## src/rtl/digit_serial_addsub.sv

```systemverilog
// Digit-serial adder/subtractor: WIDTH-bit operands, DIGIT bits per clock, LSB digit first.
// Valid/ready handshakes: a transfer happens on a rising edge where valid && ready are both
// high. Producers hold valid (and data) until that edge. in_ready is high only in IDLE;
// out_valid is high only in DONE, and the result is held stable until its transfer edge.
module digit_serial_addsub #(
    parameter int WIDTH = 8,
    parameter int DIGIT = 2
) (
    input  logic             clk,
    input  logic             rst_n,
    input  logic             in_valid,
    output logic             in_ready,
    input  logic [WIDTH-1:0] a,
    input  logic [WIDTH-1:0] b,
    input  logic             c_in,
    input  logic             sub,
    output logic             out_valid,
    input  logic             out_ready,
    output logic [WIDTH-1:0] sum,
    output logic             c_out,
    output logic             overflow,
    output logic             zero,
    output logic             busy
);
    localparam int NDIG = WIDTH / DIGIT;
    localparam int CW   = (NDIG > 1) ? $clog2(NDIG) : 1;

    generate
        if (WIDTH < 1 || DIGIT < 1 || (WIDTH % DIGIT) != 0) begin : g_bad_params
            $error("digit_serial_addsub: WIDTH must be >= 1 and a multiple of DIGIT");
        end
    endgenerate

    typedef enum logic [1:0] {
        S_IDLE = 2'd0,
        S_RUN  = 2'd1,
        S_DONE = 2'd2
    } state_t;

    state_t           r_state;
    state_t           w_next;
    logic [CW-1:0]    r_cnt;
    logic [WIDTH-1:0] r_a;
    logic [WIDTH-1:0] r_b;
    logic [WIDTH-1:0] r_sum;
    logic [WIDTH-1:0] w_sum_next;
    logic             r_carry;
    logic             r_cout;
    logic             r_ovf;
    logic             r_zero;
    logic             w_accept;
    logic             w_last;
    logic [DIGIT:0]   w_dig;
    logic             w_msb_cin;

    assign w_accept = (r_state == S_IDLE) && in_valid;
    assign w_last   = (r_cnt == CW'(NDIG - 1));

    // State register
    always_ff @(posedge clk or negedge rst_n) begin
        if (!rst_n) begin
            r_state <= S_IDLE;
        end else begin
            r_state <= w_next;
        end
    end

    // Next-state and handshake/status outputs, all decoded from the current state
    always_comb begin
        w_next    = r_state;
        in_ready  = 1'b0;
        out_valid = 1'b0;
        busy      = 1'b1;
        case (r_state)
            S_IDLE: begin
                in_ready = 1'b1;
                busy     = 1'b0;
                if (in_valid) w_next = S_RUN;
            end
            S_RUN: begin
                if (w_last) w_next = S_DONE;
            end
            S_DONE: begin
                out_valid = 1'b1;
                if (out_ready) w_next = S_IDLE;
            end
            default: w_next = S_IDLE;
        endcase
    end

    // One digit of ripple addition; operands are shifted so the live digit is always at bit 0.
    // The carry into the top result bit is recovered as a^b^s of that bit, which on the last
    // digit is the carry into the word MSB needed for signed overflow.
    always_comb begin
        w_dig      = {1'b0, r_a[DIGIT-1:0]} + {1'b0, r_b[DIGIT-1:0]} + {{DIGIT{1'b0}}, r_carry};
        w_msb_cin  = r_a[DIGIT-1] ^ r_b[DIGIT-1] ^ w_dig[DIGIT-1];
        w_sum_next = r_sum;
        w_sum_next[r_cnt*DIGIT +: DIGIT] = w_dig[DIGIT-1:0];
    end

    // Operand capture at accept (b and carry pre-inverted for subtract), digit step in RUN
    always_ff @(posedge clk or negedge rst_n) begin
        if (!rst_n) begin
            r_a     <= '0;
            r_b     <= '0;
            r_carry <= 1'b0;
            r_cnt   <= '0;
            r_sum   <= '0;
            r_cout  <= 1'b0;
            r_ovf   <= 1'b0;
            r_zero  <= 1'b0;
        end else if (w_accept) begin
            r_a     <= a;
            r_b     <= sub ? ~b : b;
            r_carry <= sub ? ~c_in : c_in;
            r_cnt   <= '0;
        end else if (r_state == S_RUN) begin
            r_a     <= r_a >> DIGIT;
            r_b     <= r_b >> DIGIT;
            r_carry <= w_dig[DIGIT];
            r_sum   <= w_sum_next;
            r_cnt   <= r_cnt + 1'b1;
            if (w_last) begin
                r_cout <= w_dig[DIGIT];
                r_ovf  <= w_msb_cin ^ w_dig[DIGIT];
                r_zero <= (w_sum_next == '0);
            end
        end
    end

    assign sum      = r_sum;
    assign c_out    = r_cout;
    assign overflow = r_ovf;
    assign zero     = r_zero;

endmodule

```

## config.mk

```make
export PLATFORM = asap7
export DESIGN_NAME = digit_serial_addsub
export DESIGN_NICKNAME = d
export VERILOG_FILES = /design/src/rtl/digit_serial_addsub.sv
export SDC_FILE = /design/constraint.sdc
export NUM_CORES = 1
export LEC_CHECK = 0
export BUFFER_PORTS_ARGS = -buffer_cell BUFx2_ASAP7_75t_R
export CAP_MARGIN = 30
export CORE_UTILIZATION = 35
export CORNER = BC
export DETAILED_ROUTE_END_ITERATION = 16
export HOLD_SLACK_MARGIN = 15.0
export PLACE_DENSITY = 0.58
export REMOVE_ABC_BUFFERS = 1
export SYNTH_ARGS = -nofsm -noshare
export SYNTH_HDL_FRONTEND = slang
export SYNTH_SLANG_ARGS = --single-unit
```

## constraint.sdc

```tcl
# times in ps, capacitances in fF
create_clock -name clk -period 245 [get_ports clk]
set_clock_uncertainty 5 [all_clocks]
set_input_delay 12.25 -clock clk [delete_from_list [all_inputs] [get_ports clk]]
set_output_delay 12.25 -clock clk [all_outputs]
set_load 1 [all_outputs]
```

; Word level (Yosys, flattened, before mapping)
; Cells that the tools add are included.
[word_totals]
register_bits = 32
latchBits = 0
ram_bits = 0
romBits = 0
in_bits = 22
output_inout_bits = 14
elab_cells = 52
memories = 0
[classes]
n_addsub = 4
multipliers = 0
div_mod_pow = 0
n_lt_le_gt_ge = 0
n_eq_ne = 6
n_shift = 2
muxes = 18
bitwise = 6
reduce_logical = 7
[op_table]
columns = op, count
row1 = $mux W8, 5
row2 = $neg A3 Y34, 1
row3 = $shift A2 B34 Y8 const A, 1
row4 = $shiftx A2 B34 Y8, 1
row5 = $mux W2, 5
row6 = $bwmux W8, 1
row7 = $logic_not A8 Y1, 1
row8 = $not A8 Y8, 1
row9 = $mux W1, 6
row10 = $ne A2 B2 Y1 const B, 3
row11 = $pmux W2 S3, 1
row12 = $reduce_and A3 Y1, 2
row13 = $eq A2 B2 Y1 const B, 2
row14 = $add A2 B2 Y3, 1
row15 = $add A3 B1 Y3, 1
row16 = $xor A1 B1 Y1, 3
row17 = $add A2 B1 Y2 const B, 1
row18 = $eq A2 B1 Y1 const B, 1
row19 = $logic_not A2 Y1, 1
row20 = $not A1 Y1, 2
row21 = $reduce_and A2 Y1, 1
row22 = $reduce_bool A2 Y1, 1
row23 = $logic_and A1 B1 Y1, 1

; Logic depth before layout (Yosys ltp)
; Gate-level depths: netlist (run 1).
[depth]
depth_word = 5
mapped_depth = 7
mapped_depth_nobuf = 7

; Worst setup path after synthesis (run 1)
; Ideal clock, no wire load.
[synth_path]
path_type = register to register
startpoint = register r_b[0]
endpoint = register r_zero (netlist: zero)
setup_ps = 14.7
arrival_ps = 241.2
t_required_ps = 225.3
path_slack_ps = -15.8
path_stages_with_launch = 8
path_buffers = 0
synth_period_minus_slack_ps = 260.8
cell_sequence = DFFASRHQNx1 > FAx1 > INVx1 > FAx1 > INVx1 > AND4x1 > AND5x1 > AO22x2
[synth_via]
elab_chain_cells = 5
[synth_lines]
columns = element, line_no
row1 = "start, declared", 44  ; logic [WIDTH-1:0] r_b;
row2 = "start signal, assigned", 114  ; r_b <= sub ? ~b : b;
row3 = "start signal, assigned", 119  ; r_b <= r_b >> DIGIT;
row4 = $add A2 B2 Y3, 95  ; w_dig = {1'b0, r_a[DIGIT-1:0]} + {1'b0, r_b[DIGIT-1:0]} + {{DIGIT{1'b0}}, r_carry};
row5 = $add A3 B1 Y3, 95
row6 = $shiftx A2 B34 Y8, 98  ; w_sum_next[r_cnt*DIGIT +: DIGIT] = w_dig[DIGIT-1:0];
row7 = $bwmux W8, 98
row8 = $logic_not A8 Y1, 126  ; r_zero <= (w_sum_next == '0);
row9 = "end signal, assigned", 126
row10 = "end, declared", 50  ; logic r_zero;
; Every way passes these cells.
; A chain may end at the register's enable or synchronous reset.

; Final worst setup path (run 1)
[layout_path]
startpoint = register r_a[0]
endpoint = register r_zero (netlist: zero)
[layout_via]
elab_chain_cells = 5
[layout_lines]
columns = element, line_no
row1 = "start, declared", 43  ; logic [WIDTH-1:0] r_a;
row2 = "start signal, assigned", 118  ; r_a <= r_a >> DIGIT;
row3 = $add A2 B2 Y3, 95
row4 = $add A3 B1 Y3, 95
row5 = $shiftx A2 B34 Y8, 98
row6 = $bwmux W8, 98
row7 = $logic_not A8 Y1, 126
; Every way passes these cells.

==> impl_metrics.py, run 1 <==
metrics = {
    "layout": {
        "final_common_cell": "BUFx2",
        "syn2layout_area_growth_pct": 38.76,
        "utilization_pct": 49.52,
        "fillers": 427,
        "fin_cells": 356,
        "layout.nets": 317,
        "antennaDiodeCount": 0,
        "final_cell_mix": "BUFx2 (92), DFFASRHQNx1 (32), TIEHIx1 (32)",
        "layout-drive-gt1-share_pct": 45.24,
    },
    "worst_setup_path": {
        "worstSetupPathType": "reg -> reg",
        "slowest_delay_ps": 52,
        "regToRegSetupSlack_ps": 8,
        "worstPathArrival_ps": 256,
        "start_kind": "flip-flop",
        "worstPathRequired_ps": 264,
        "r2r_end": "zero",
        "end_kind": "flip-flop",
        "cp-startpoint": "r_a[0]",
        "worst_r2r_startpoint": "r_a[0]",
        "path_max_fanout": 2,
        "cp_cell_sequence": "FAx1 > INVx1 > FAx1 > INVx1 > AND4x1 > AND5x1 > AO22x2",
        "r2r_cells": 7,
        "cpMaxStageDelayCell": "DFFASRHQNx1",
        "critPathCapture": "zero",
    },
    "drt": {
        "drc": 0,
        "final_antenna_net_count": 0,
        "drt-total-wl_um": 509,
        "avgViaCountPerCell": 5.576,
        "drt-initial-drc-count": 38,
        "first_pass_iters": 4,
        "routedWlPerCell_um": 1.430,
        "vias": 1985,
    },
    "clocking": {
        "cts_buffers": 5,
        "cts_sinks": 32,
        "path_clk_slew_ps": 22,
        "cts_root_buf": "BUFx2",
        "cts_tree": "built",
        "clock_latency_ps": 37,
        "cts-resized-gates": 0,
        "htree_levels": 2,
        "cts_buffer_depth": 2,
    },
    "run_status": {
        "status": "complete, no violations",
    },
    "floorplan": {
        "num_rows": 31,
        "die_y_um": 10.48,
        "fp.coreArea_um2": 70.51,
        "start_util_pct": 35.69,
        "dieArea_um2": 109.8,
        "ios": 36,
        "die_x_um": 10.48,
    },
    "yosys": {
        "synth_warnings": 1,
        "syn_area_um2": 25.17,
        "syn_avg_cell_area_um2": 0.1463,
        "synthCells": 172,
        "ys_seq_area_share_pct": 48.20,
        "ys_ff_latch": 32,
        "synth_cell_types": 29,
    },
    "global_route": {
        "track_usage_pct": 6.159,
        "grt_pass1_vias": 1922,
        "grt_pass1_wl_um": 872,
        "gr-total-overflow": 0,
        "grt_max_degree": 33,
    },
    "timing": {
        "tightest_slew_ps": 113.2,
        "hold_viol_final": 0,
        "fin_crit_ps": 236.9,
        "fmax_ghz": 4.220,
        "whs_ps": 15.40,
        "fin_crit_sh_pct": 96.71,
        "relSlewSlack_pct": 64.61,
        "rsz0062_at_grt": "no",
        "final-setup-viol-count": 0,
        "maxSlewViolCount": 0,
    },
    "power": {
        "pwr_density_cell_nw_per_um2": 34450,
        "p_leak_nw": 16.64,
        "p_total_w": 0.001203,
        "irDropWorstVdd_v": 0.006771,
    },
    "worst_hold_path": {
        "hold_start": "out_ready",
        "min_path_type": "in -> reg",
    },
    "placement": {
        "dp_hpwl_um": 352.5,
        "place_inst": 295,
        "portBuffers": 35,
        "gp_congestion": 0.5405,
    },
    "flow_run": {
        "max-cap-violations": 0,
    },
}
flip-flops by register name (all words and copies together) (netlist names), 2 cells and up:
register / flops
r_a: 8
r_b: 8
r_cnt: 2
r_state: 2
sum: 8
cell usage after synthesis (all sizes together):
| cell type | n | area, um2 |
|---|---|---|
| DFFASRHQN | 32 | 12.13 |
| INV | 32 | 1.429 |
| AO21 | 18 | 1.575 |
| NAND2 | 11 | 1.021 |
| BUF | 10 | 0.9914 |
| AND3 | 8 | 0.6998 |
| AO32 | 8 | 0.9331 |
| OA21 | 8 | 0.8165 |
| OAI21 | 6 | 0.6998 |
| XNOR2 | 5 | 0.8019 |
| XOR2 | 5 | 0.8019 |
| AND2 | 4 | 0.4082 |
| NOR2 | 4 | 0.3499 |
| OA22 | 4 | 0.5832 |
| OR4 | 4 | 0.4082 |
| AND4 | 3 | 0.3062 |
| FA | 2 | 0.4082 |
| OR3 | 2 | 0.1750 |
| AND5 | 1 | 0.1166 |
| AO22 | 1 | 0.1458 |
| AOI21 | 1 | 0.1166 |
| OA211 | 1 | 0.1166 |
| OR2 | 1 | 0.08748 |
| TIEHI | 1 | 0.04374 |
layout make-up:
| cell class | instances | area [um2] | share of cell area [%] |
|---|---|---|---|
| Sequential cell | 32 | 12.13 | 34.74 |
| Inverter | 32 | 1.429 | 4.092 |
| Clock buffer | 8 | 0.6853 | 1.962 |
| Tie cell | 32 | 1.400 | 4.008 |
| Timing Repair Buffer | 93 | 6.896 | 19.75 |
| Tap cell | 62 | 1.808 | 5.177 |
| Multi-Input combinational cell | 97 | 10.57 | 30.27 |
how the worst min path moves through the flow:
| stage | to | cells after the start |
|---|---|---|
| 6_report | r_state[1] | 6 |
| 5_1_grt | r_b[6] | 3 |
| 3_3_place_gp | r_a[6] | 2 |
| 4_1_cts | r_a[4] | 5 |
| 2_1_floorplan | c_out | 0 |
| 3_5_place_dp | r_a[6] | 2 |
kinds of logic after synthesis:
logic type / Yosys count / share of synthesized area, %
buffers and inverters: 42 / 9.618
XOR/XNOR: 10 / 6.373
adder cells (fa/ha/maj): 2 / 1.622
flip-flops: 32 / 48.20
other: 1 / 0.1738
AND/OR/NAND/NOR: 38 / 14.19
AO/OA/AOI/OAI: 47 / 19.81
stage by stage:
stage	setup TNS (ps)	area [um2]	worst slack, ps
floorplan	-16.09	25.53	-16.09
global placement	0	30.33	10.35
detailed placement	0	30.33	5.968
CTS	0	34.58	2.322
global route	0	34.92	0.2736
finish	0	34.92	8.051
critical path, delay by kind of cell, from the launching register on:
kind	cells	cell delay, ps
adders and majority gates	2	66
buffers and inverters	2	30
and+or+nand+nor	2	53
DFF	1	52
AOI/OAI and AO/OA	1	17
routing by layer:
| metal | global-route usage (%) | vias up | wire, um |
|---|---|---|---|
| M1 | - | 774 | - |
| M2 | 12.83 | 1087 | 190 |
| M3 | 12.79 | 105 | 258 |
| M4 | 2.866 | 19 | 48 |
| M5 | 1.530 | 0 | 12 |
| M6 | 0 | 0 | 0 |
| M7 | 0 | - | 0 |
power by group:
part           switching, W  internal [W]
sequential        0.0000863      0.000319
clock             0.0000653     0.0000560
combinational      0.000319      0.000357
total              0.000471      0.000732
what timing repair did:
item	in CTS	in global routing
setup endpoints to repair	0	1
setup buffers	0	3
hold buffers	49	1
endpoints found under the hold margin	51	1
Note: power is estimated with default switching activity, not from simulation.
==> run 2, diff against run 1 <==
Settings changed: CAP_MARGIN 30 to 20, PLACE_DENSITY 0.58 to 0.56.
Clock period 245 ps to 310 ps, I/O delays scaled along.
==> run 2 against run 1 <==
Net effect: register-to-register slack gained 52 ps; via count shrank 5.3%; die area is the same; fmax shrank 5.2%; combinational power shrank 27%; clock power shrank 19%; power shrank 24%; first-iteration DRC count shrank 18%; critical endpoint unchanged.
==> impl_metrics.py, run 2 (synthesis results as in run 1) <==
metrics = {
    "timing": {
        "tightest_slew_ps": 112.9,
        "fmax_ghz": 4.000,
        "hold_viol_final": 0,
        "maxSlewViolCount": 0,
        "fin_crit_ps": 250.0,
        "fin_crit_sh_pct": 80.65,
        "relSlewSlack_pct": 64.73,
        "rsz0062_at_grt": "no",
        "setup_tns_ps": 0,
        "final-setup-viol-count": 0,
    },
    "run_status": {
        "status": "complete, no violations",
    },
    "power": {
        "irDropWorstVdd_v": 0.004788,
        "pwr_density_cell_nw_per_um2": 26880,
        "p_leak_nw": 15.94,
    },
    "placement": {
        "dp_hpwl_um": 345.8,
        "postPlaceCellArea_um2": 30.06,
        "portBuffers": 35,
        "gp_congestion": 0.5185,
    },
    "layout": {
        "antennaDiodeCount": 0,
        "final_common_cell": "BUFx2",
        "syn2layout_area_growth_pct": 34.59,
        "design_area_um2": 33.87,
        "layout-drive-gt1-share_pct": 42.50,
        "layout.nets": 304,
        "final_cell_mix": "BUFx2 (84), DFFASRHQNx1 (32), TIEHIx1 (32)",
    },
    "clocking": {
        "cts_root_buf": "BUFx2",
        "cts_buffers": 5,
        "cts_sinks": 32,
        "cts_buffer_depth": 2,
        "cts-resized-gates": 0,
        "path_clk_slew_ps": 22,
        "clock_latency_ps": 37,
        "cts_tree": "built",
        "post-cts-setup-buffers": 0,
        "htree_levels": 2,
        "cts_hold_buf": 43,
    },
    "drt": {
        "routedWlPerCell_um": 1.430,
        "drt-total-wl_um": 489,
        "first_pass_iters": 3,
        "final_antenna_net_count": 0,
        "avgViaCountPerCell": 5.497,
        "drt-initial-drc-count": 31,
        "vias": 1880,
        "drc": 0,
    },
    "floorplan": {
        "die_y_um": 10.48,
        "num_rows": 31,
        "ios": 36,
        "die_x_um": 10.48,
        "start_util_pct": 35.69,
        "dieArea_um2": 109.8,
        "fp.coreArea_um2": 70.51,
    },
    "flow_run": {
        "max-cap-violations": 0,
    },
    "global_route": {
        "grt_pass1_vias": 1849,
        "track_usage_pct": 5.748,
        "gr-total-overflow": 0,
        "grt_pass1_wl_um": 816,
        "grt_max_degree": 33,
    },
    "worst_setup_path": {
        "path_max_fanout": 5,
        "worstPathRequired_ps": 330,
        "start_kind": "flip-flop",
        "end_kind": "flip-flop",
        "worstSetupPathType": "reg -> reg",
        "worstPathArrival_ps": 270,
    },
    "worst_hold_path": {
        "min_path_type": "in -> reg",
    },
}
[run 2: cell types whose count changed in the layout (fill, tap and decap cells not counted)]
cell    change
BUFx2       -8
BUFx3       -6
BUFx12      +1
BUFx8       -1
[run 2: final timing paths]
check / to / slack [ps] / depth (start not counted) / from
worst max-delay path: zero / 60 / 8 / r_b[0]
worst min-delay path: r_b[7] / 16 / 3 / sub
worst max register to register: zero / 60 / 8 / r_b[0]
worst min register to register: r_b[3] / 33 / 1 / r_b[3]
max in group asynchronous: r_b[3] / 250 / 4 / rst_n
min in group asynchronous: sum[0] / 21 / 4 / rst_n
[run 2: per-stage QoR]
step	setup WS, ps	util (%)	hold WS, ps	power, W	std cells
floorplan	48.91	-	-6.404	0.0006939	193
finish	59.98	48.04	16.39	0.0009103	342
global route	50.45	48.04	15.43	0.0009486	342
global placement	65.44	42.64	25.27	0.0007972	292
detailed placement	62.34	42.64	25.44	0.0007994	292
CTS	59.08	48.04	15.71	0.0009165	342
[run 2: area by class of cell]
| type | instances | area, um2 |
|---|---|---|
| fillers | 415 | 36.64 |
| well taps | 62 | 1.808 |
| inverters | 32 | 1.429 |
| multi-input cells | 97 | 10.57 |
| repair buffers | 80 | 5.861 |
| tie cells | 32 | 1.400 |
| flip-flops and latches | 32 | 12.13 |
| clock buffers | 7 | 0.6707 |
[run 2: where the power goes]
group          internal (W)  switching, W
combinational      0.000249      0.000242
sequential         0.000252     0.0000682
clock             0.0000475     0.0000510
[run 2: layer usage]
metal	global-route usage, %	wire [um]	up-vias
M6	0	0	0
M1	-	-	747
M7	0	0	-
M3	11.38	232	87
M2	12.54	203	1028
M5	1.989	14	0
M4	2.241	39	18
[run 2: critical path, stage by stage (launching register included)]
cell and delay, ps:
DFFASRHQNx1 54, FAx1 28, INVx1 14, FAx1 37
BUFx3 20, INVx1 10, AND4x1 22, AND5x1 30
AO22x2 17
==> run 3, diff against run 2 <==
Settings changed: ABC_AREA set to 1.
Clock period 310 ps to 240 ps, I/O delays scaled along.
==> run 3 against run 2 <==
Net effect: final area is 12% higher; first-iteration DRC count is 6.5% higher; die area is 7.0% higher; via count is 4.9% higher; critical path type unchanged; synthesized cell count is 8.7% higher; global-route usage is 0.11 points lower.
==> impl_metrics.py, run 3 <==
metrics = {
    "drt": {
        "route.m3.wl_um": 271,
        "avgViaCountPerCell": 5.178,
        "wl_m4_um": 32,
        "drt-total-wl_um": 518,
        "vias": 1973,
        "routedWlPerCell_um": 1.360,
        "drc": 0,
        "final_antenna_net_count": 0,
        "first_pass_iters": 3,
        "wl_m2_um": 198,
        "drt-initial-drc-count": 33,
    },
    "clocking": {
        "cts_buffers": 5,
        "cts_buffer_depth": 2,
        "cts_root_buf": "BUFx2",
        "cts_sinks": 32,
        "htree_levels": 2,
        "clock_latency_ps": 37,
        "path_clk_slew_ps": 23,
        "cts_tree": "built",
    },
    "yosys": {
        "ys.flop_type": "DFFASRHQNx1",
        "yosysMostFrequentCell": "INVx1",
        "async_flop_share_pct": 100.0,
        "synthCells": 187,
        "yosysTopAreaCell": "DFFASRHQNx1",
        "syn_avg_cell_area_um2": 0.1463,
        "synth_top_cells_by_count": "INVx1 (35), DFFASRHQNx1 (32), NOR2x1 (23), NAND2x1 (14), AO21x1 (12)",
        "ys_ff_latch": 32,
        "synth_cell_types": 30,
        "synth_area_leaders": "DFFASRHQNx1 (44%), NOR2x1 (7.4%), INVx1 (5.6%)",
        "ys_seq_area_share_pct": 44.35,
        "syn_area_um2": 27.35,
        "synth_top_area_share_pct": 44.35,
        "synth_warnings": 1,
    },
    "worst_setup_path": {
        "cp_cell_sequence": "FAx1 > INVx1 > FAx1 > BUFx3 > NAND3x1 > NAND2x1 > NOR2x1 > NAND2x1 > OAI21x1",
        "cp_num_buf_inv": 2,
        "start_kind": "flip-flop",
        "worst_r2r_startpoint": "r_a[0]",
        "crit_family": "adder cells",
        "worstPathArrival_ps": 250,
        "slowest_delay_ps": 52,
        "worstPathRequired_ps": 260,
        "cp-startpoint": "r_a[0]",
        "path_max_fanout": 4,
        "end_kind": "flip-flop",
        "cpMaxStageDelayCell": "DFFASRHQNx1",
        "worstSetupPathType": "reg -> reg",
    },
    "flow_run": {
        "max-cap-violations": 0,
    },
    "timing": {
        "fin_ws_ps": 9.825,
        "whs_ps": 16.24,
        "rsz0062_at_grt": "no",
        "relSlewSlack_pct": 64.92,
        "tightest_slew_ps": 112.3,
        "fin_crit_sh_pct": 95.91,
        "fin_crit_ps": 230.2,
        "final-setup-viol-count": 0,
        "maxSlewViolCount": 0,
        "hold_viol_final": 0,
        "fmax_ghz": 4.345,
    },
    "global_route": {
        "grt_pass1_wl_um": 876,
        "grt_max_degree": 33,
        "grt_pass1_vias": 1976,
        "track_usage_pct": 5.639,
        "gr-total-overflow": 0,
    },
    "layout": {
        "layout-drive-gt1-share_pct": 41.96,
        "utilization_pct": 49.71,
        "final_common_cell": "BUFx2",
        "antennaDiodeCount": 0,
        "multiInputGateArea_um2": 12.26,
        "syn2layout_area_growth_pct": 38.22,
        "area.sequential_um2": 12.13,
        "layout.nets": 340,
        "final_cell_mix": "BUFx2 (97), INVx1 (35), DFFASRHQNx1 (32), TIEHIx1 (32), NOR2x1 (23)",
        "fillers": 447,
    },
    "floorplan": {
        "ios": 36,
        "num_rows": 32,
        "die_x_um": 10.84,
        "die_y_um": 10.84,
        "start_util_pct": 35.97,
        "fp.coreArea_um2": 76.05,
        "dieArea_um2": 117.5,
    },
    "placement": {
        "dp_hpwl_um": 364.9,
        "gp_congestion": 0.5165,
        "portBuffers": 35,
        "pre_cts_ws_ps": -19.48,
    },
    "power": {
        "pwr_density_cell_nw_per_um2": 34450,
        "p_leak_nw": 17.58,
        "irDropWorstVdd_v": 0.006936,
        "p_total_w": 0.001302,
    },
    "worst_hold_path": {
        "min_path_type": "in -> async",
    },
    "run_status": {
        "status": "complete, no violations",
    },
}
## run 3: cell type report
type	instances	area share, %
multi-input cells	107	32.43
inverters	39	4.821
tie cells	32	3.702
flip-flops and latches	32	32.09
well taps	64	4.936
clock buffers	8	2.661
repair buffers	99	19.36
## run 3: repair_timing
| item | in CTS | in global routing |
|---|---|---|
| setup buffers | 1 | 1 |
| setup endpoints to repair | 4 | 1 |
| endpoints found under the hold margin | 52 | 0 |
| gates cloned | 0 | 0 |
| pin swaps | 1 | 1 |
| hold buffers | 57 | 0 |
| resized for setup | 0 | 0 |
## run 3: path summary, 6_finish.rpt
| kind | end | slack [ps] | cells past startpoint |
|---|---|---|---|
| setup / recovery | zero | 10 | 9 |
| setup reg to reg | zero | 10 | 9 |
| hold reg to reg | zero | 42 | 2 |
| hold / removal | sum[0] | 16 | 4 |
| max in group asynchronous | r_b[6] | 186 | 4 |
| min in group clk | r_a[5] | 17 | 5 |
## run 3: metal layers
metal	track usage, %	part of all wire, %	vias to the layer above
M5	1.597	2.9	0
M1	-	-	817
M7	0	0	-
M6	0	0	0
M2	11.46	38	1062
M4	2.173	6.2	20
M3	12.14	52	74
## run 3: metrics by stage
step,setup TNS [ps],area [um2],std cells
floorplan,0,27.61,210
global placement,-20.14,32.47,314
detailed placement,-20.13,32.47,314
CTS,0,37.72,380
global route,0,37.81,381
finish,0,37.81,381
## run 3: kinds of logic after synthesis
| family | after synthesis | synth area share (%) |
|---|---|---|
| other cells | 1 | 0.1599 |
| flops | 32 | 44.35 |
| xor+xnor | 8 | 4.691 |
| compound gates | 44 | 18.87 |
| fa+ha+maj | 2 | 1.493 |
| simple gates | 53 | 19.78 |
| buf+inv | 47 | 10.66 |
## run 3: worst reg2reg max path: cells and delay by family, from the launching register on
kind                       cells  stage delay, ps
DFF                            1              52
buffers and inverters          2              36
AOI/OAI and AO/OA              1               9
adders and majority gates      2              73
and+or+nand+nor                4              44
## run 3: where the power goes
part           switching [W]  leakage [nW]  internal (W)
clock              0.0000702         0.826      0.000103
sequential         0.0000813          3.53      0.000305
combinational       0.000402          13.2      0.000341
total               0.000553          17.6      0.000749
